$ cat src/rtl/event_filter_pkg.sv
// ============================================================================
// event_filter_pkg : shared constants, state and event types | rev 1.0
// ============================================================================
`default_nettype none

package event_filter_pkg;

  localparam int         EVT_W   = 6;
  localparam logic [1:0] P_VALID = 2'b11;
  localparam logic [1:0] P_IDLE  = 2'b00;

  typedef enum logic [1:0] {
    IDLE   = 2'd0,
    ACTIVE = 2'd1,
    FLUSH  = 2'd2
  } seq_state_t;

  typedef struct packed {
    logic [1:0] t;
    logic [1:0] y;
    logic [1:0] x;
  } evt_t;

endpackage

`default_nettype wire

$ cat src/rtl/event_filter_sequencer_if.sv
// ============================================================================
// event_filter_sequencer_if : source handshake and filter-side bus | rev 1.0
// ============================================================================
`default_nettype none

interface event_filter_sequencer_if #(
  parameter int N_SRC = 4,
  parameter int EVT_W = 6
);
  localparam int GID_W = $clog2(N_SRC);

  logic [N_SRC-1:0]       src_valid;
  logic [N_SRC*EVT_W-1:0] src_evt;
  logic [N_SRC-1:0]       src_ready;
  logic [EVT_W-1:0]       flt_evt;
  logic [1:0]             flt_p;
  logic [GID_W-1:0]       grant_id;

  modport master (
    input  src_valid, src_evt,
    output src_ready, flt_evt, flt_p, grant_id
  );

  modport slave (
    output src_valid, src_evt,
    input  src_ready, flt_evt, flt_p, grant_id
  );

endinterface

`default_nettype wire

$ cat src/rtl/event_filter_sequencer_rr_arbiter.sv
// ============================================================================
// rr_arbiter : combinational round-robin pick starting at ptr | rev 1.0
// ============================================================================
`default_nettype none

module rr_arbiter #(
  parameter int N_SRC = 4,
  parameter int IDX_W = $clog2(N_SRC)
) (
  input  logic [N_SRC-1:0] req,
  input  logic [IDX_W-1:0] ptr,
  output logic [N_SRC-1:0] gnt,
  output logic [IDX_W-1:0] gnt_idx
);

  logic             w_found;
  logic [IDX_W-1:0] w_idx;

  always_comb begin
    gnt     = '0;
    gnt_idx = '0;
    w_found = 1'b0;
    w_idx   = '0;
    for (int k = 0; k < N_SRC; k++) begin
      w_idx = IDX_W'((int'(ptr) + k) % N_SRC);
      if (!w_found && req[w_idx]) begin
        w_found    = 1'b1;
        gnt[w_idx] = 1'b1;
        gnt_idx    = w_idx;
      end
    end
  end

endmodule

`default_nettype wire

$ cat src/rtl/event_filter_sequencer.sv
// ============================================================================
// event_filter_sequencer : round-robin event front end with window flush | rev 1.0
// ============================================================================
`default_nettype none

module event_filter_sequencer #(
  parameter int N_SRC       = 4,
  parameter int WINDOW_SIZE = 4,
  parameter int EVT_W       = 6
) (
  input  logic                            clk,
  input  logic                            rst_n,
  event_filter_sequencer_if.master        bus,
  input  logic                            flush_req,
  output logic                            flush_busy,
  output logic [3:0]                      fill_cnt,
  output logic                            window_full
);
  import event_filter_pkg::*;

  localparam int         GID_W   = $clog2(N_SRC);
  localparam logic [3:0] WIN_CNT = 4'(WINDOW_SIZE);

  seq_state_t       r_state;
  logic [GID_W-1:0] r_rr_ptr;
  logic [3:0]       r_flush_cnt;
  logic [EVT_W-1:0] r_flt_evt;
  logic [1:0]       r_flt_p;
  logic [GID_W-1:0] r_grant_id;
  logic [3:0]       r_fill_cnt;
  logic             r_flush_busy;

  logic             w_flush_take;
  logic             w_grant_en;
  logic             w_xfer;
  logic [N_SRC-1:0] w_req;
  logic [N_SRC-1:0] w_gnt;
  logic [GID_W-1:0] w_gnt_idx;
  logic [EVT_W-1:0] w_sel_evt;

  // A flush accepted this cycle suppresses any grant in the same cycle.
  assign w_flush_take = (r_state == ACTIVE) && flush_req;
  assign w_grant_en   = (r_state != FLUSH) && !w_flush_take;
  assign w_req        = bus.src_valid & {N_SRC{w_grant_en}};

  rr_arbiter #(
    .N_SRC (N_SRC),
    .IDX_W (GID_W)
  ) u_arb (
    .req     (w_req),
    .ptr     (r_rr_ptr),
    .gnt     (w_gnt),
    .gnt_idx (w_gnt_idx)
  );

  assign w_xfer = |w_gnt;

  always_comb begin
    w_sel_evt = '0;
    for (int i = 0; i < N_SRC; i++) begin
      if (w_gnt[i]) w_sel_evt = bus.src_evt[i*EVT_W +: EVT_W];
    end
  end

  always_ff @(posedge clk or negedge rst_n) begin
    if (!rst_n) begin
      r_state      <= IDLE;
      r_rr_ptr     <= '0;
      r_flush_cnt  <= '0;
      r_flt_evt    <= '0;
      r_flt_p      <= P_IDLE;
      r_grant_id   <= '0;
      r_fill_cnt   <= '0;
      r_flush_busy <= 1'b0;
    end else begin
      r_flt_p <= P_IDLE;
      if (w_xfer) begin
        r_flt_evt  <= w_sel_evt;
        r_flt_p    <= P_VALID;
        r_grant_id <= w_gnt_idx;
        r_rr_ptr   <= (w_gnt_idx == GID_W'(N_SRC - 1)) ? '0 : w_gnt_idx + GID_W'(1);
        if (r_fill_cnt != WIN_CNT) r_fill_cnt <= r_fill_cnt + 4'd1;
      end
      case (r_state)
        IDLE: begin
          if (w_xfer) r_state <= ACTIVE;
        end
        ACTIVE: begin
          if (flush_req) begin
            r_state      <= FLUSH;
            r_flush_cnt  <= '0;
            r_flush_busy <= 1'b1;
            r_flt_evt    <= '0;
            r_flt_p      <= P_VALID;
          end
        end
        FLUSH: begin
          // Each flush cycle pushes a zero event; occupancy clears only on exit.
          if (r_flush_cnt == WIN_CNT - 4'd1) begin
            r_state      <= IDLE;
            r_flush_busy <= 1'b0;
            r_fill_cnt   <= '0;
          end else begin
            r_flush_cnt <= r_flush_cnt + 4'd1;
            r_flt_evt   <= '0;
            r_flt_p     <= P_VALID;
          end
        end
        default: r_state <= IDLE;
      endcase
    end
  end

  assign bus.src_ready = w_gnt;
  assign bus.flt_evt   = r_flt_evt;
  assign bus.flt_p     = r_flt_p;
  assign bus.grant_id  = r_grant_id;
  assign flush_busy    = r_flush_busy;
  assign fill_cnt      = r_fill_cnt;
  assign window_full   = (r_fill_cnt == WIN_CNT);

endmodule

`default_nettype wire

$ cat src/flat_wrapper.sv
// flat-port wrapper written by rule: the top's interface ports become plain ports
module event_filter_sequencer_flat import event_filter_pkg::*;
#(
  parameter int N_SRC       = 4,
  parameter int WINDOW_SIZE = 4,
  parameter int EVT_W       = 6
)
  (clk, rst_n, flush_req, flush_busy, fill_cnt, window_full, bus_src_valid, bus_src_evt, bus_src_ready, bus_flt_evt, bus_flt_p, bus_grant_id);
  event_filter_sequencer_if #(.N_SRC(N_SRC), .EVT_W(EVT_W)) bus_i ();
  input  logic clk;
  input  logic rst_n;
  input  logic flush_req;
  output logic flush_busy;
  output logic [3:0] fill_cnt;
  output logic window_full;
  input wire logic [$bits(bus_i.src_valid)-1:0] bus_src_valid;
  input wire logic [$bits(bus_i.src_evt)-1:0] bus_src_evt;
  output wire logic [$bits(bus_i.src_ready)-1:0] bus_src_ready;
  output wire logic [$bits(bus_i.flt_evt)-1:0] bus_flt_evt;
  output wire logic [$bits(bus_i.flt_p)-1:0] bus_flt_p;
  output wire logic [$bits(bus_i.grant_id)-1:0] bus_grant_id;
  assign bus_i.src_valid = bus_src_valid;
  assign bus_i.src_evt = bus_src_evt;
  assign bus_src_ready = bus_i.src_ready;
  assign bus_flt_evt = bus_i.flt_evt;
  assign bus_flt_p = bus_i.flt_p;
  assign bus_grant_id = bus_i.grant_id;
  event_filter_sequencer #(.N_SRC(N_SRC), .WINDOW_SIZE(WINDOW_SIZE), .EVT_W(EVT_W)) u_core (.clk(clk), .rst_n(rst_n), .bus(bus_i), .flush_req(flush_req), .flush_busy(flush_busy), .fill_cnt(fill_cnt), .window_full(window_full));
endmodule
$ cat config.mk
export PLATFORM = asap7
export DESIGN_NAME = event_filter_sequencer_flat
export DESIGN_NICKNAME = d
export VERILOG_FILES = /design/src/rtl/event_filter_pkg.sv /design/src/rtl/event_filter_sequencer_if.sv /design/src/rtl/event_filter_sequencer_rr_arbiter.sv /design/src/rtl/event_filter_sequencer.sv /design/src/flat_wrapper.sv
export SDC_FILE = /design/constraint.sdc
export NUM_CORES = 1
export LEC_CHECK = 0
export BUFFER_PORTS_ARGS = -buffer_cell BUFx2_ASAP7_75t_R
export CAP_MARGIN = 20
export CORE_AREA = 1 1 8.6 8.8
export CORNER = TC
export DETAILED_ROUTE_END_ITERATION = 7
export DIE_AREA = 0 0 9.6 9.8
export PLACE_DENSITY = 0.65
export SYNTH_ARGS = -nofsm -noshare
export SYNTH_HDL_FRONTEND = slang
export SYNTH_SLANG_ARGS = --single-unit
export TNS_END_PERCENT = 20
$ cat constraint.sdc
# times in ps, capacitances in fF
create_clock -name clk -period 587 [get_ports clk]
set_input_delay 58.7 -clock clk [delete_from_list [all_inputs] [get_ports clk]]
set_output_delay 58.7 -clock clk [all_outputs]
set_load 1 [all_outputs]
======== Word level (Yosys, flattened, before mapping) ========
Cells that the tools add are included.
operators by class
  $add $sub $neg .......................... 6
  magnitude comparators ................... 8
  eq/ne operators ......................... 11
  muxes and demuxes ....................... 54
  bitwise logic cells ..................... 4
  reductions and logical operators ........ 19
operators with widths
  operator                                                    count
  2-to-1 mux 6 bit                                            7
  2-to-1 mux 4 bit                                            10
  2-to-1 mux 2 bit                                            11
  2-to-1 mux 1 bit                                            13
  less-than comparator 2 x 3 -> 1 bit, second input constant  4
  bitwise OR 4 bit                                            3
  one-hot mux 6 bit (2 select lines)                          1
  logical AND 1 bit                                           9
  AND reduction 3 bit                                         3
  adder 4 x 1 -> 4 bit, second input constant                 2
  binary-select mux 1 bit (select 2 bit)                      4
  demux 1 bit (select 2 bit)                                  4
  >= comparator 2 x 1 -> 1 bit, second input constant         4
  one-hot mux 4 bit (2 select lines)                          1
  inequality test 2 bit, second input constant                3
  one-hot mux 2 bit (3 select lines)                          1
  adder 2 x 1 -> 2 bit, second input constant                 2
  adder 2 bit, second input constant                          2
  AND 4 bit                                                   1
  equality test 2 bit, second input constant                  2
  equality test 4 x 2 -> 1 bit, second input constant         1
  equality test 4 x 3 -> 1 bit, second input constant         1
  zero test 1 bit                                             4
  inequality test 2 x 1 -> 1 bit, second input constant       2
  7 further kinds                                             7
word-level totals
  register bits after elaboration ......... 23
  input port bits ......................... 31
  output and inout bits ................... 20
  logic and storage cells ................. 110

======== Depth between registers and ports, before layout ========
Gate-level depths: netlist (run 1).
  depth in word-level cells ............... 24
  mapped depth ............................ 10
  mapped depth without buffers ............ 9

======== By module ========
A second synthesis (run 1) with hierarchy kept.
second synthesis, totals
  cell total of the unflattened synthesis .. 176
  area total of the unflattened synthesis .. 23.124 um^2
modules (own cells, without submodules)
  module                  times used  cells an instance  area an instance (um^2)  seq. area each (um^2)
  event_filter_sequencer  1           144                19.668                   8.340
  rr_arbiter              1           32                 3.455                    0.000

======== Least setup slack after synthesis (run 1) ========
No wires, ideal clock.
  kind .................................... flip-flop to flip-flop
  start point ............................. register u_core.r_rr_ptr[1]
  end point ............................... register u_core.r_fill_cnt[1] (netlist: u_core.fill_cnt[1])
  library setup time ...................... 20.2 ps
  arrival time ............................ 331.3 ps
  data required time ...................... 566.8 ps
  path slack .............................. 235.5 ps
  stages on the path, launching flop included .. 10
  buffers on the path ..................... 1
  clock period less this slack ............ 351.5 ps
  cells stage by stage .................... DFFASRHQNx1 INVx1 AO31x2 OR5x1 AO21x1 AO32x1 AND3x2 BUFx6f OAI21x1 AND3x2
on the way
  word-level cells in the longest chain between the ends .. 16
  elaborated cells on any way between the ends .. 51
  those cells by class .................... 3 x add/sub; 8 x order compare; 26 x mux; 3 x bitwise; 11 x reduce/logical
RTL lines
  item                                                                          line                                     text
  start: declaration                                                            event_filter_sequencer.sv:25             logic [GID_W-1:0] r_rr_ptr;
  start signal: assignment                                                      event_filter_sequencer.sv:81             r_rr_ptr <= (w_gnt_idx == GID_W'(N_SRC - 1)) ? '0 : w_gnt_idx + GID_W'(1);
  branches (longest 11 deep; another with less-than comparator 2 x 3 -> 1 bit)  -
  2-to-1 mux 4 bit (*)                                                          event_filter_sequencer_rr_arbiter.sv:26  if (!w_found && req[w_idx]) begin
  OR reduction 4 bit (*)                                                        event_filter_sequencer.sv:56             assign w_xfer = |w_gnt;
  2-to-1 mux 4 bit (*)                                                          event_filter_sequencer.sv:77             if (w_xfer) begin
  2-to-1 mux 4 bit                                                              event_filter_sequencer.sv:99             if (r_flush_cnt == WIN_CNT - 4'd1) begin
  2-to-1 mux 4 bit (*)                                                          event_filter_sequencer.sv:84             case (r_state)
  end signal: assignment                                                        event_filter_sequencer.sv:82             if (r_fill_cnt != WIN_CNT) r_fill_cnt <= r_fill_cnt + 4'd1;
  end: declaration                                                              event_filter_sequencer.sv:30             logic [3:0] r_fill_cnt;
Mark *: on every way between the ends. The select of a mux whose other input is x is not followed.
A chain may end at the register's enable or synchronous reset.

======== Worst setup path after layout (run 1) ========
  start point ............................. register u_core.r_rr_ptr[0]
  end point ............................... output bus_src_ready[1]
on the way
  word-level cells in the longest chain between the ends .. 12
  elaborated cells on any way between the ends .. 47
  those cells by class .................... 3 x add/sub; 8 x order compare; 23 x mux; 3 x bitwise; 10 x reduce/logical
RTL lines
  item                                                                          line                                     text
  branches (longest 11 deep; another with less-than comparator 2 x 3 -> 1 bit)  -
  2-to-1 mux 4 bit (*)                                                          event_filter_sequencer_rr_arbiter.sv:26
  end: declaration                                                              flat_wrapper.sv:18                       output wire logic [$bits(bus_i.src_ready)-1:0] bus_src_ready;
Marks and branches as above.

==> results_dict.tcl, run 1 <==
set metrics [dict create \
    critPathRequiredTime_ps 528 \
    synth_cells 177 \
    cp-end-kind "primary output" \
    min_period_ps 484 \
    dp_cells 297 \
    worst_pin_slew_ps 167 \
    area.sequential_um2 8.34 \
    drt_iter0_drc 28 \
    finalNonFillerCells 301 \
    hold_path.class "in -> async" \
    pin_count 51 \
    start_util_pct 39.9 \
    vias_per_cell 6.28 \
    nNetsFinal 277 \
    htree_levels 1 \
    crit_fanout 20 \
    finalSetupViolCount 0 \
    grt-ovfl-total 0 \
    dieArea_um2 94.1 \
    vias 1890 \
    grt_pass1_vias 1729 \
    core_area_um2 57.2 \
    numCtsBuffers 3 \
    rrSetupSlack_ps 135 \
    p_leak_uw 0.0183 \
    postRouteAntennaNets 0 \
    start_kind "register" \
    fin_crit_sh_pct 82.5 \
    synth.area.top_cells "DFFASRHQNx1 (37%), AO21x1 (5.8%), AO22x1 (5.2%), OR3x1 (5.0%), INVx1 (4.8%)" \
    die_x_um 9.60 \
    status "completed" \
    finalHoldViolCount 0 \
    fill_cells 321 \
    place_congestion 0.549 \
    finalCoreUtilization_pct 50.0 \
    layout-drive-gt1-share_pct 38.0 \
    design_area_um2 28.6 \
    rsz0062_at_grt "no" \
    fin_skew_ps 5.41 \
    ys.warnings.count 1 \
    avgRoutedWirePerCell_um 1.59 \
    post-dp-hpwl_um 381 \
    hold_buffers 0 \
    drt-total-wl_um 478 \
    grt_pass1_wl_um 775 \
    track_usage_pct 6.36 \
    crit_arrival_ps 426 \
    reg2reg_depth 8 \
    pwr_density_cell_mw_per_mm2 13000 \
    wl_m4_um 44 \
    cts_tree "built" \
    syn_to_final_growth_pct 25.2 \
    clockBufferDepth 2 \
    multi_input_area_um2 12.3 \
    placed_area_um2 28.3 \
    fp.dieH_um 9.80 \
    startpoint "u_core.r_rr_ptr[0]" \
    grt_max_degree 23 \
    route.m3.wl_um 218 \
    rr_startpoint "u_core.r_rr_ptr[0]" \
    cts.sinks 22 \
    diodes 0 \
    cts-resized-gates 0 \
    drtPass1Iterations 3 \
    critPathKind "reg -> out" \
    slew-limit-headroom_pct 47.8 \
    ys_seq_area_share_pct 36.5 \
    setup_tns_ps 0 \
    ys_ff_latch 22 \
    final_max_slew_viol_count 0 \
    clk_pin_slew_ps 41 \
    clock_latency_ps 49 \
    synth_top_area_cell "DFFASRHQNx1" \
    crit_end "bus_src_ready[1]" \
    port_buffers 50 \
    drcViolationCount 0 \
    ys_types 33 \
    netlist_area_um2 22.8 \
    cts_setup_buffers 0 \
    cts_root_buf "BUFx2" \
    r2r_end "u_core.fill_cnt[0]" \
    drv_cap 0 \
    ir_drop_mv 3.00 \
    syn_avg_cell_area_um2 0.129 \
    fp-row-count 28 \
    m2_length_um 175 \
    synth.top_cell.area_share_pct 36.5 \
    fmax_mhz 2070 \
]
cell usage after synthesis:
cell / n
INVx1: 25
DFFASRHQNx1: 22
AO21x1: 15
OR3x1: 13
AO22x1: 9
OA21x2: 9
AND3x1: 8
NAND2x1: 7
OR4x1: 7
AND2x2: 6
OA211x2: 6
OAI21x1: 5
OR5x1: 5
AND3x2: 4
AO221x1: 4
AOI21x1: 4
OR2x2: 4
INVx2: 3
NOR2x1: 3
AND4x1: 2
BUFx2: 2
BUFx3: 2
BUFx6f: 2
AO22x2: 1
AO31x2: 1
AO32x1: 1
BUFx4f: 1
INVx4: 1
NAND2x2: 1
NOR2x2: 1
TIEHIx1: 1
XNOR2x2: 1
XOR2x2: 1
power breakdown:
group | total [µW] | switching [µW] | internal [µW]
clock | 20.2 | 14.1 | 6.04
combinational | 246 | 119 | 127
sequential | 106 | 26.4 | 79.6
registers in the layout, summed over array words and instances (netlist names):
signal / cells
u_core.bus.flt_evt: 6
u_core.bus.flt_p: 1
u_core.bus.grant_id: 2
u_core.fill_cnt: 4
u_core.flush_busy: 1
u_core.r_flush_cnt: 4
u_core.r_rr_ptr: 2
u_core.r_state: 2
per-stage QoR:
step,hold WS [ps],total power (µW),worst slack (ps)
6_report,13.4,372,103
5_1_grt,13.9,389,87.4
4_1_cts,14.4,373,106
3_5_place_dp,59.5,354,141
3_3_place_gp,59.7,354,144
2_1_floorplan,37.5,316,236
cells in the final DEF (no fill, tap or decap), drive strengths merged, types with 5 or more instances in the layout:
cell type,Yosys,layout
OA21,9,9
NAND2,8,8
BUF,7,53
OAI21,5,5
OA211,6,6
OR4,7,7
AO21,15,15
DFFASRHQN,22,22
AO22,10,10
OR3,13,13
TIEHI,1,22
AND3,12,12
OR5,5,5
INV,29,30
AND2,6,6
logic make-up after synthesis:
| group | after synthesis | synth area share (%) |
|---|---|---|
| AND/OR/NAND/NOR | 61 | 25.4 |
| AO/OA/AOI/OAI | 55 | 27.3 |
| XOR/XNOR | 2 | 1.41 |
| flip-flops | 22 | 36.5 |
| buffers and inverters | 36 | 9.14 |
| other | 1 | 0.192 |
per-layer routing:
metal	GRT usage, %	share of wire, %
M2	14.6	37
M3	11.7	46
M4	1.57	9.2
M5	3.48	8.4
M6	0	0
M7	0	0
how the worst min path moves through the flow:
| stage | startpoint | to | slack, ps | depth (start not counted) |
|---|---|---|---|---|
| after global routing | rst_n | u_core.bus.flt_p[0] | 14 | 1 |
| after CTS | rst_n | u_core.bus.flt_p[0] | 14 | 1 |
| final | rst_n | u_core.bus.flt_p[0] | 13 | 1 |
| after global placement | u_core.bus.grant_id[0] | u_core.bus.grant_id[0] | 60 | 1 |
| after detailed placement | u_core.bus.grant_id[0] | u_core.bus.grant_id[0] | 60 | 1 |
| after floorplan | rst_n | u_core.bus.flt_evt[0] | 38 | 0 |
critical path, cell delays in order, from the launching register on:
cell and delay (ps):
DFFASRHQNx1 131, NAND2x1 51, NOR2x1 20, OR5x1 50, AO21x1 29, OA211x2 35
NOR2x1 28, BUFx2 29
cell type report:
cell class                 instances  area share (%)
clock buffer                       3           0.765
tap                               56            5.71
inverter                          29            4.74
timing repair buffer              50            12.8
sequential                        22            29.2
clock inverter                     1           0.255
multi-input combinational        118            43.2
tie                               22            3.37
Note: power is estimated with default switching activity, not from simulation.
==> run 2, diff against run 1 <==
--- a/config.mk
+++ b/config.mk
@@ -5,13 +5,14 @@
 export SDC_FILE = /design/constraint.sdc
 export NUM_CORES = 1
 export LEC_CHECK = 0
+export ABC_AREA = 1
 export BUFFER_PORTS_ARGS = -buffer_cell BUFx2_ASAP7_75t_R
 export CAP_MARGIN = 20
-export CORE_AREA = 1 1 8.6 8.8
+export CORE_AREA = 1 1 9.7 9.9
 export CORNER = TC
 export DETAILED_ROUTE_END_ITERATION = 7
-export DIE_AREA = 0 0 9.6 9.8
-export PLACE_DENSITY = 0.65
+export DIE_AREA = 0 0 10.7 10.9
+export PLACE_DENSITY = 0.63
 export SYNTH_ARGS = -nofsm -noshare
 export SYNTH_HDL_FRONTEND = slang
 export SYNTH_SLANG_ARGS = --single-unit
==> constraint.sdc (replaced) <==
# times in ps, capacitances in fF
create_clock -name clk -period 491 [get_ports clk]
set_input_delay 49.1 -clock clk [delete_from_list [all_inputs] [get_ports clk]]
set_output_delay 49.1 -clock clk [all_outputs]
set_load 1 [all_outputs]
==> results_dict.tcl, run 2 <==
set metrics [dict create \
    status "completed" \
    syn_to_final_growth_pct 23.0 \
    grt_max_degree 23 \
    fin_crit_sh_pct 97.1 \
    cts_tree "built" \
    path_buf_inv 3 \
    avgRoutedWirePerCell_um 1.44 \
    ys_seq_area_share_pct 27.8 \
    ys_types 26 \
    pin_count 51 \
    fp-row-count 32 \
    htree_levels 1 \
    slowest_delay_ps 79 \
    nNetsFinal 359 \
    drt_iter0_drc 75 \
    wl_m4_um 44 \
    synth_common_cells "NAND2x1 (43), INVx1 (42), AOI21x1 (29), OAI21x1 (28), NOR2x1 (27)" \
    start_kind "register" \
    hold_path.class "in -> async" \
    grt_pass1_vias 2131 \
    route.m3.wl_um 257 \
    syn_avg_cell_area_um2 0.119 \
    crit_fanout 8 \
    finalHoldViolCount 0 \
    ys_ff_latch 22 \
    worst_pin_slew_ps 96.2 \
    hold_buffers 0 \
    cp_top_family "simple AND/OR/NAND/NOR gates" \
    critPathKind "reg -> out" \
    drcViolationCount 0 \
    m2_length_um 229 \
    vias 2250 \
    grt_pass1_wl_um 966 \
    dieArea_um2 117 \
    dp_cells 384 \
    fp.dieH_um 10.9 \
    layout-drive-gt1-share_pct 25.2 \
    postRouteAntennaNets 0 \
    holdWs_ps 8.38 \
    place_congestion 0.499 \
    reg2reg_depth 13 \
    crit_arrival_ps 428 \
    slew-limit-headroom_pct 69.9 \
    clockBufferDepth 2 \
    slowest_stage "DFFASRHQNx1" \
    fmax_mhz 2100 \
    critPathRequiredTime_ps 442 \
    setup_tns_ps 0 \
    die_x_um 10.7 \
    post-dp-hpwl_um 481 \
    core_area_um2 74.6 \
    numCtsBuffers 3 \
    netlist_area_um2 30.0 \
    vias_per_cell 5.77 \
    track_usage_pct 6.24 \
    drt-total-wl_um 562 \
    synth_cells 251 \
    crit_end "bus_src_ready[2]" \
    path_cells "INVx1 -> NAND2x1 -> OAI21x1 -> OAI21x1 -> NAND2x1 -> NAND2x2 -> AOI21x1 -> NAND3x1 -> NAND3x2 -> BUFx3 -> BUFx2" \
    synth_top_area_cell "DFFASRHQNx1" \
    synth.top_cell.area_share_pct 27.8 \
    start_util_pct 40.2 \
    finalSetupViolCount 0 \
    synth.area.top_cells "DFFASRHQNx1 (28%), NAND2x1 (13%), AOI21x1 (11%), OAI21x1 (11%), NOR2x1 (7.9%)" \
    worstSetupPathDepth 11 \
    rrSetupSlack_ps 29 \
    cts_root_buf "BUFx2" \
    rsz0062_at_grt "yes" \
    synth-main-ff-cell "DFFASRHQNx1" \
    ys.warnings.count 1 \
    drtPass1Iterations 3 \
    synth-async-reset-ratio_pct 100 \
    fin_skew_ps 3.73 \
    clk_pin_slew_ps 35 \
    clock_latency_ps 47 \
    top_layer_used "M5" \
    rr_startpoint "u_core.r_state[0]" \
    largest_register_ffs 6 \
    r2r_end "u_core.bus.flt_evt[5]" \
    grt-ovfl-total 0 \
    port_buffers 50 \
    final_max_slew_viol_count 0 \
    cts.sinks 22 \
    finalNonFillerCells 390 \
    drv_cap 0 \
    yosysMostFrequentCell "NAND2x1" \
    fill_cells 420 \
    final_common_cell "BUFx2" \
    startpoint "u_core.r_state[1]" \
    min_period_ps 477 \
    layout_common_cells "BUFx2 (53), NAND2x1 (43), INVx1 (42)" \
    cp-end-kind "primary output" \
    diodes 0 \
]
-- run 2: kinds of logic after synthesis --
| group | Yosys count | share of synthesized area (%) |
|---|---|---|
| flip-flops | 22 | 27.8 |
| buffers and inverters | 54 | 9.63 |
| AND/OR/NAND/NOR | 106 | 36.6 |
| other | 1 | 0.146 |
| AO/OA/AOI/OAI | 67 | 25.2 |
| XOR/XNOR | 1 | 0.535 |
-- run 2: area by class of cell --
type                    instances  area, µm²  area share, %
multi-input cells             174       18.8           51.1
flip-flops and latches         22       8.34           22.6
repair buffers                 59       4.55           12.3
inverters                      46       2.08           5.66
well taps                      64       1.87           5.06
tie cells                      22      0.962           2.61
clock buffers                   3      0.219          0.593
-- run 2: routing by layer --
metal / track usage [%] / up-vias
M2: 15.4 / 1202
M6: 0 / 0
M5: 2.34 / 0
M3: 11.4 / 93
M1: - / 920
M7: 0 / -
M4: 1.45 / 35
-- run 2: metrics by stage --
stage / utilization, % / worst slack, ps / instance area (µm²)
3_5_place_dp: 48.5 / 27.9 / 36.2
6_report: 49.4 / 14.2 / 36.9
5_1_grt: 49.4 / -4.75 / 36.9
3_3_place_gp: 48.5 / 35.5 / 36.2
2_1_floorplan: - / 86.2 / 30.9
4_1_cts: 48.9 / 5.85 / 36.5
-- run 2: how the worst min path moves through the flow --
| stage | from | to | cells past startpoint | slack (ps) |
|---|---|---|---|---|
| 2_1_floorplan | rst_n | u_core.bus.flt_evt[0] | 0 | 28 |
| 3_3_place_gp | u_core.bus.flt_evt[0] | u_core.bus.flt_evt[0] | 1 | 57 |
| 6_report | rst_n | u_core.r_flush_cnt[2] | 1 | 8 |
| 5_1_grt | rst_n | u_core.r_flush_cnt[2] | 1 | 8 |
| 4_1_cts | rst_n | u_core.r_flush_cnt[2] | 1 | 9 |
| 3_5_place_dp | u_core.bus.flt_evt[3] | u_core.bus.flt_evt[3] | 1 | 57 |
-- run 2: repair_timing --
| action | 4_1_cts | 5_1_grt |
|---|---|---|
| pin swaps | 0 | 1 |
| endpoints found under the setup margin | 1 | 3 |
| gates resized for setup | 0 | 1 |
| setup buffers | 1 | 2 |
-- run 2: worst register-to-register path, stage by stage (launching register included) --
cell,delay [ps]
DFFASRHQNx1,80
INVx3,18
NAND2x1,12
OAI21x1,42
OAI21x1,26
NAND2x1,27
NAND2x2,20
AOI21x1,40
AOI21x1,27
OAI21x1,40
NOR3x2,54
INVx1,35
OAI21x1,16
NOR2x1,14
Power of run 2 is not shown: default switching activity piles up to over one toggle a cycle in this logic, so the estimate is an artifact.
==> run 3, diff against run 2 <==
--- a/config.mk
+++ b/config.mk
@@ -5,14 +5,14 @@
 export SDC_FILE = /design/constraint.sdc
 export NUM_CORES = 1
 export LEC_CHECK = 0
-export ABC_AREA = 1
+export ABC_AREA = 0
 export BUFFER_PORTS_ARGS = -buffer_cell BUFx2_ASAP7_75t_R
 export CAP_MARGIN = 20
-export CORE_AREA = 1 1 9.7 9.9
+export CORE_AREA = 1 1 8.6 8.8
 export CORNER = TC
 export DETAILED_ROUTE_END_ITERATION = 7
-export DIE_AREA = 0 0 10.7 10.9
-export PLACE_DENSITY = 0.63
+export DIE_AREA = 0 0 9.6 9.8
+export PLACE_DENSITY = 0.65
 export SYNTH_ARGS = -nofsm -noshare
 export SYNTH_HDL_FRONTEND = slang
 export SYNTH_SLANG_ARGS = --single-unit
==> results_dict.tcl, run 3 (synthesis gave the netlist of run 1 again) <==
set metrics [dict create \
    largest_register_ffs 6 \
    postRouteAntennaNets 0 \
    comb_power_share_pct 69.3 \
    critPathRequiredTime_ps 442 \
    rrSetupSlack_ps 86 \
    cts-resized-gates 0 \
    holdWs_ps 8.62 \
    crit_fanout 20 \
    internal_power_uw 256 \
    cts_tree "built" \
    fp-row-count 28 \
    track_usage_pct 6.41 \
    hold_buffers 0 \
    nNetsFinal 279 \
    vias 1929 \
    drv_cap 0 \
    port_buffers 50 \
    avgRoutedWirePerCell_um 1.59 \
    finalHoldViolCount 0 \
    htree_levels 1 \
    path_cells "BUFx3 -> AND2x2 -> AO21x1 -> OR3x1 -> AO21x1 -> OA211x2 -> NOR2x1 -> BUFx2" \
    grt_max_degree 23 \
    vias_per_cell 6.39 \
    syn_to_final_growth_pct 25.7 \
    pin_count 51 \
    critPathKind "reg -> out" \
    cts.sinks 22 \
    clkPwrFrac_pct 4.7 \
    drcViolationCount 0 \
    p_sw_share_pct 42.4 \
    pwr_density_cell_mw_per_mm2 15500 \
    rsz0062_at_grt "no" \
    final_common_cell "BUFx2" \
    layout-drive-gt1-share_pct 38.2 \
    dp_slack_ps 92.4 \
    rr_startpoint "u_core.r_rr_ptr[0]" \
    layout_common_cells "BUFx2 (53), INVx1 (25), DFFASRHQNx1 (22), TIEHIx1 (22), AO21x1 (15)" \
    status "completed" \
    grt-ovfl-total 0 \
    worst_pin_slew_ps 97.8 \
    r2r_end "u_core.fill_cnt[0]" \
    cp-end-kind "primary output" \
    cts_setup_buffers 0 \
    power_frac_seq_pct 26.0 \
    slew-limit-headroom_pct 69.4 \
    start_util_pct 39.9 \
    fin_crit_sh_pct 85.4 \
    min_period_ps 419 \
    setup_tns_ps 0 \
    start_kind "register" \
    setup_slack_ps 71.9 \
    diodes 0 \
    hold_path.class "in -> async" \
    finalSetupViolCount 0 \
    cp_common_cell "AO21x1" \
    post-dp-hpwl_um 386 \
    die_x_um 9.60 \
    clock_latency_ps 46 \
    final_max_slew_viol_count 0 \
    numCtsBuffers 3 \
    startpoint "u_core.r_rr_ptr[0]" \
    fp.dieH_um 9.80 \
    dieArea_um2 94.1 \
    slowest_stage "DFFASRHQNx1" \
    drt_iter0_drc 28 \
    drtPass1Iterations 4 \
    grt_pass1_vias 1704 \
    total_power_uw 445 \
    fmax_mhz 2390 \
    p_leak_uw 0.0184 \
    core_area_um2 57.2 \
    crit_end "bus_src_ready[1]" \
    clockBufferDepth 2 \
    place_congestion 0.549 \
    slowest_delay_ps 61 \
    grt_pass1_wl_um 777 \
    cts_root_buf "BUFx2" \
    clk_pin_slew_ps 35 \
    power_switching_uw 189 \
    fin_skew_ps 3.75 \
    drt-total-wl_um 479 \
    ir_drop_mv 3.30 \
    reg2reg_depth 9 \
    fill_cells 318 \
    crit_arrival_ps 370 \
]
## run 3: critical path: cells and delay by family, from the launching register on
kind / cells / cell delay (ps)
AND/OR/NAND/NOR: 3 / 100
AO/OA/AOI/OAI: 3 / 90
buffers and inverters: 2 / 68
flip-flops: 1 / 61
## run 3: power groups by stage
| stage | Sequential, µW | Combinational [µW] | Clock [µW] |
|---|---|---|---|
| after global routing | 118 | 325 | 23.2 |
| final | 116 | 308 | 21.0 |
| after floorplan | 115 | 263 | 0 |
| after global placement | 118 | 309 | 0 |
| after detailed placement | 118 | 308 | 0 |
| after CTS | 116 | 309 | 22.1 |
## run 3: cell type report
type	count	area, µm²	share of cell area (%)
clock buffers	3	0.219	0.763
multi-input cells	118	12.3	43.1
repair buffers	52	3.82	13.3
tie cells	22	0.962	3.36
well taps	56	1.63	5.69
inverters	29	1.36	4.73
flip-flops and latches	22	8.34	29.1
## run 3: metrics by stage
| step | std cells | util [%] | cell area (µm²) |
|---|---|---|---|
| 2_1_floorplan | 198 | - | 23.7 |
| 3_3_place_gp | 299 | 49.8 | 28.5 |
| 3_5_place_dp | 299 | 49.8 | 28.5 |
| 4_1_cts | 302 | 50.2 | 28.7 |
| 5_1_grt | 302 | 50.2 | 28.7 |
| 6_report | 302 | 50.2 | 28.7 |
## run 3: how the worst min path moves through the flow
stage                      startpoint                      to  slack, ps  cells past startpoint
2_1_floorplan                   rst_n   u_core.bus.flt_evt[0]         28                      0
5_1_grt                         rst_n     u_core.bus.flt_p[0]          7                      1
6_report                        rst_n     u_core.bus.flt_p[0]          9                      1
3_3_place_gp   u_core.bus.grant_id[0]  u_core.bus.grant_id[0]         60                      1
4_1_cts                         rst_n     u_core.bus.flt_p[0]          8                      1
3_5_place_dp   u_core.bus.grant_id[0]  u_core.bus.grant_id[0]         58                      1
## run 3: layer usage
| layer | routed length [µm] | vias to the layer above | global-route usage, % | part of all wire (%) |
|---|---|---|---|---|
| M1 | - | 750 | - | - |
| M2 | 186 | 990 | 15.3 | 39 |
| M3 | 209 | 140 | 11.1 | 44 |
| M4 | 38 | 49 | 1.52 | 7.9 |
| M5 | 44 | 0 | 3.84 | 9.2 |
| M6 | 0 | 0 | 0 | 0 |
| M7 | 0 | - | 0 | 0 |
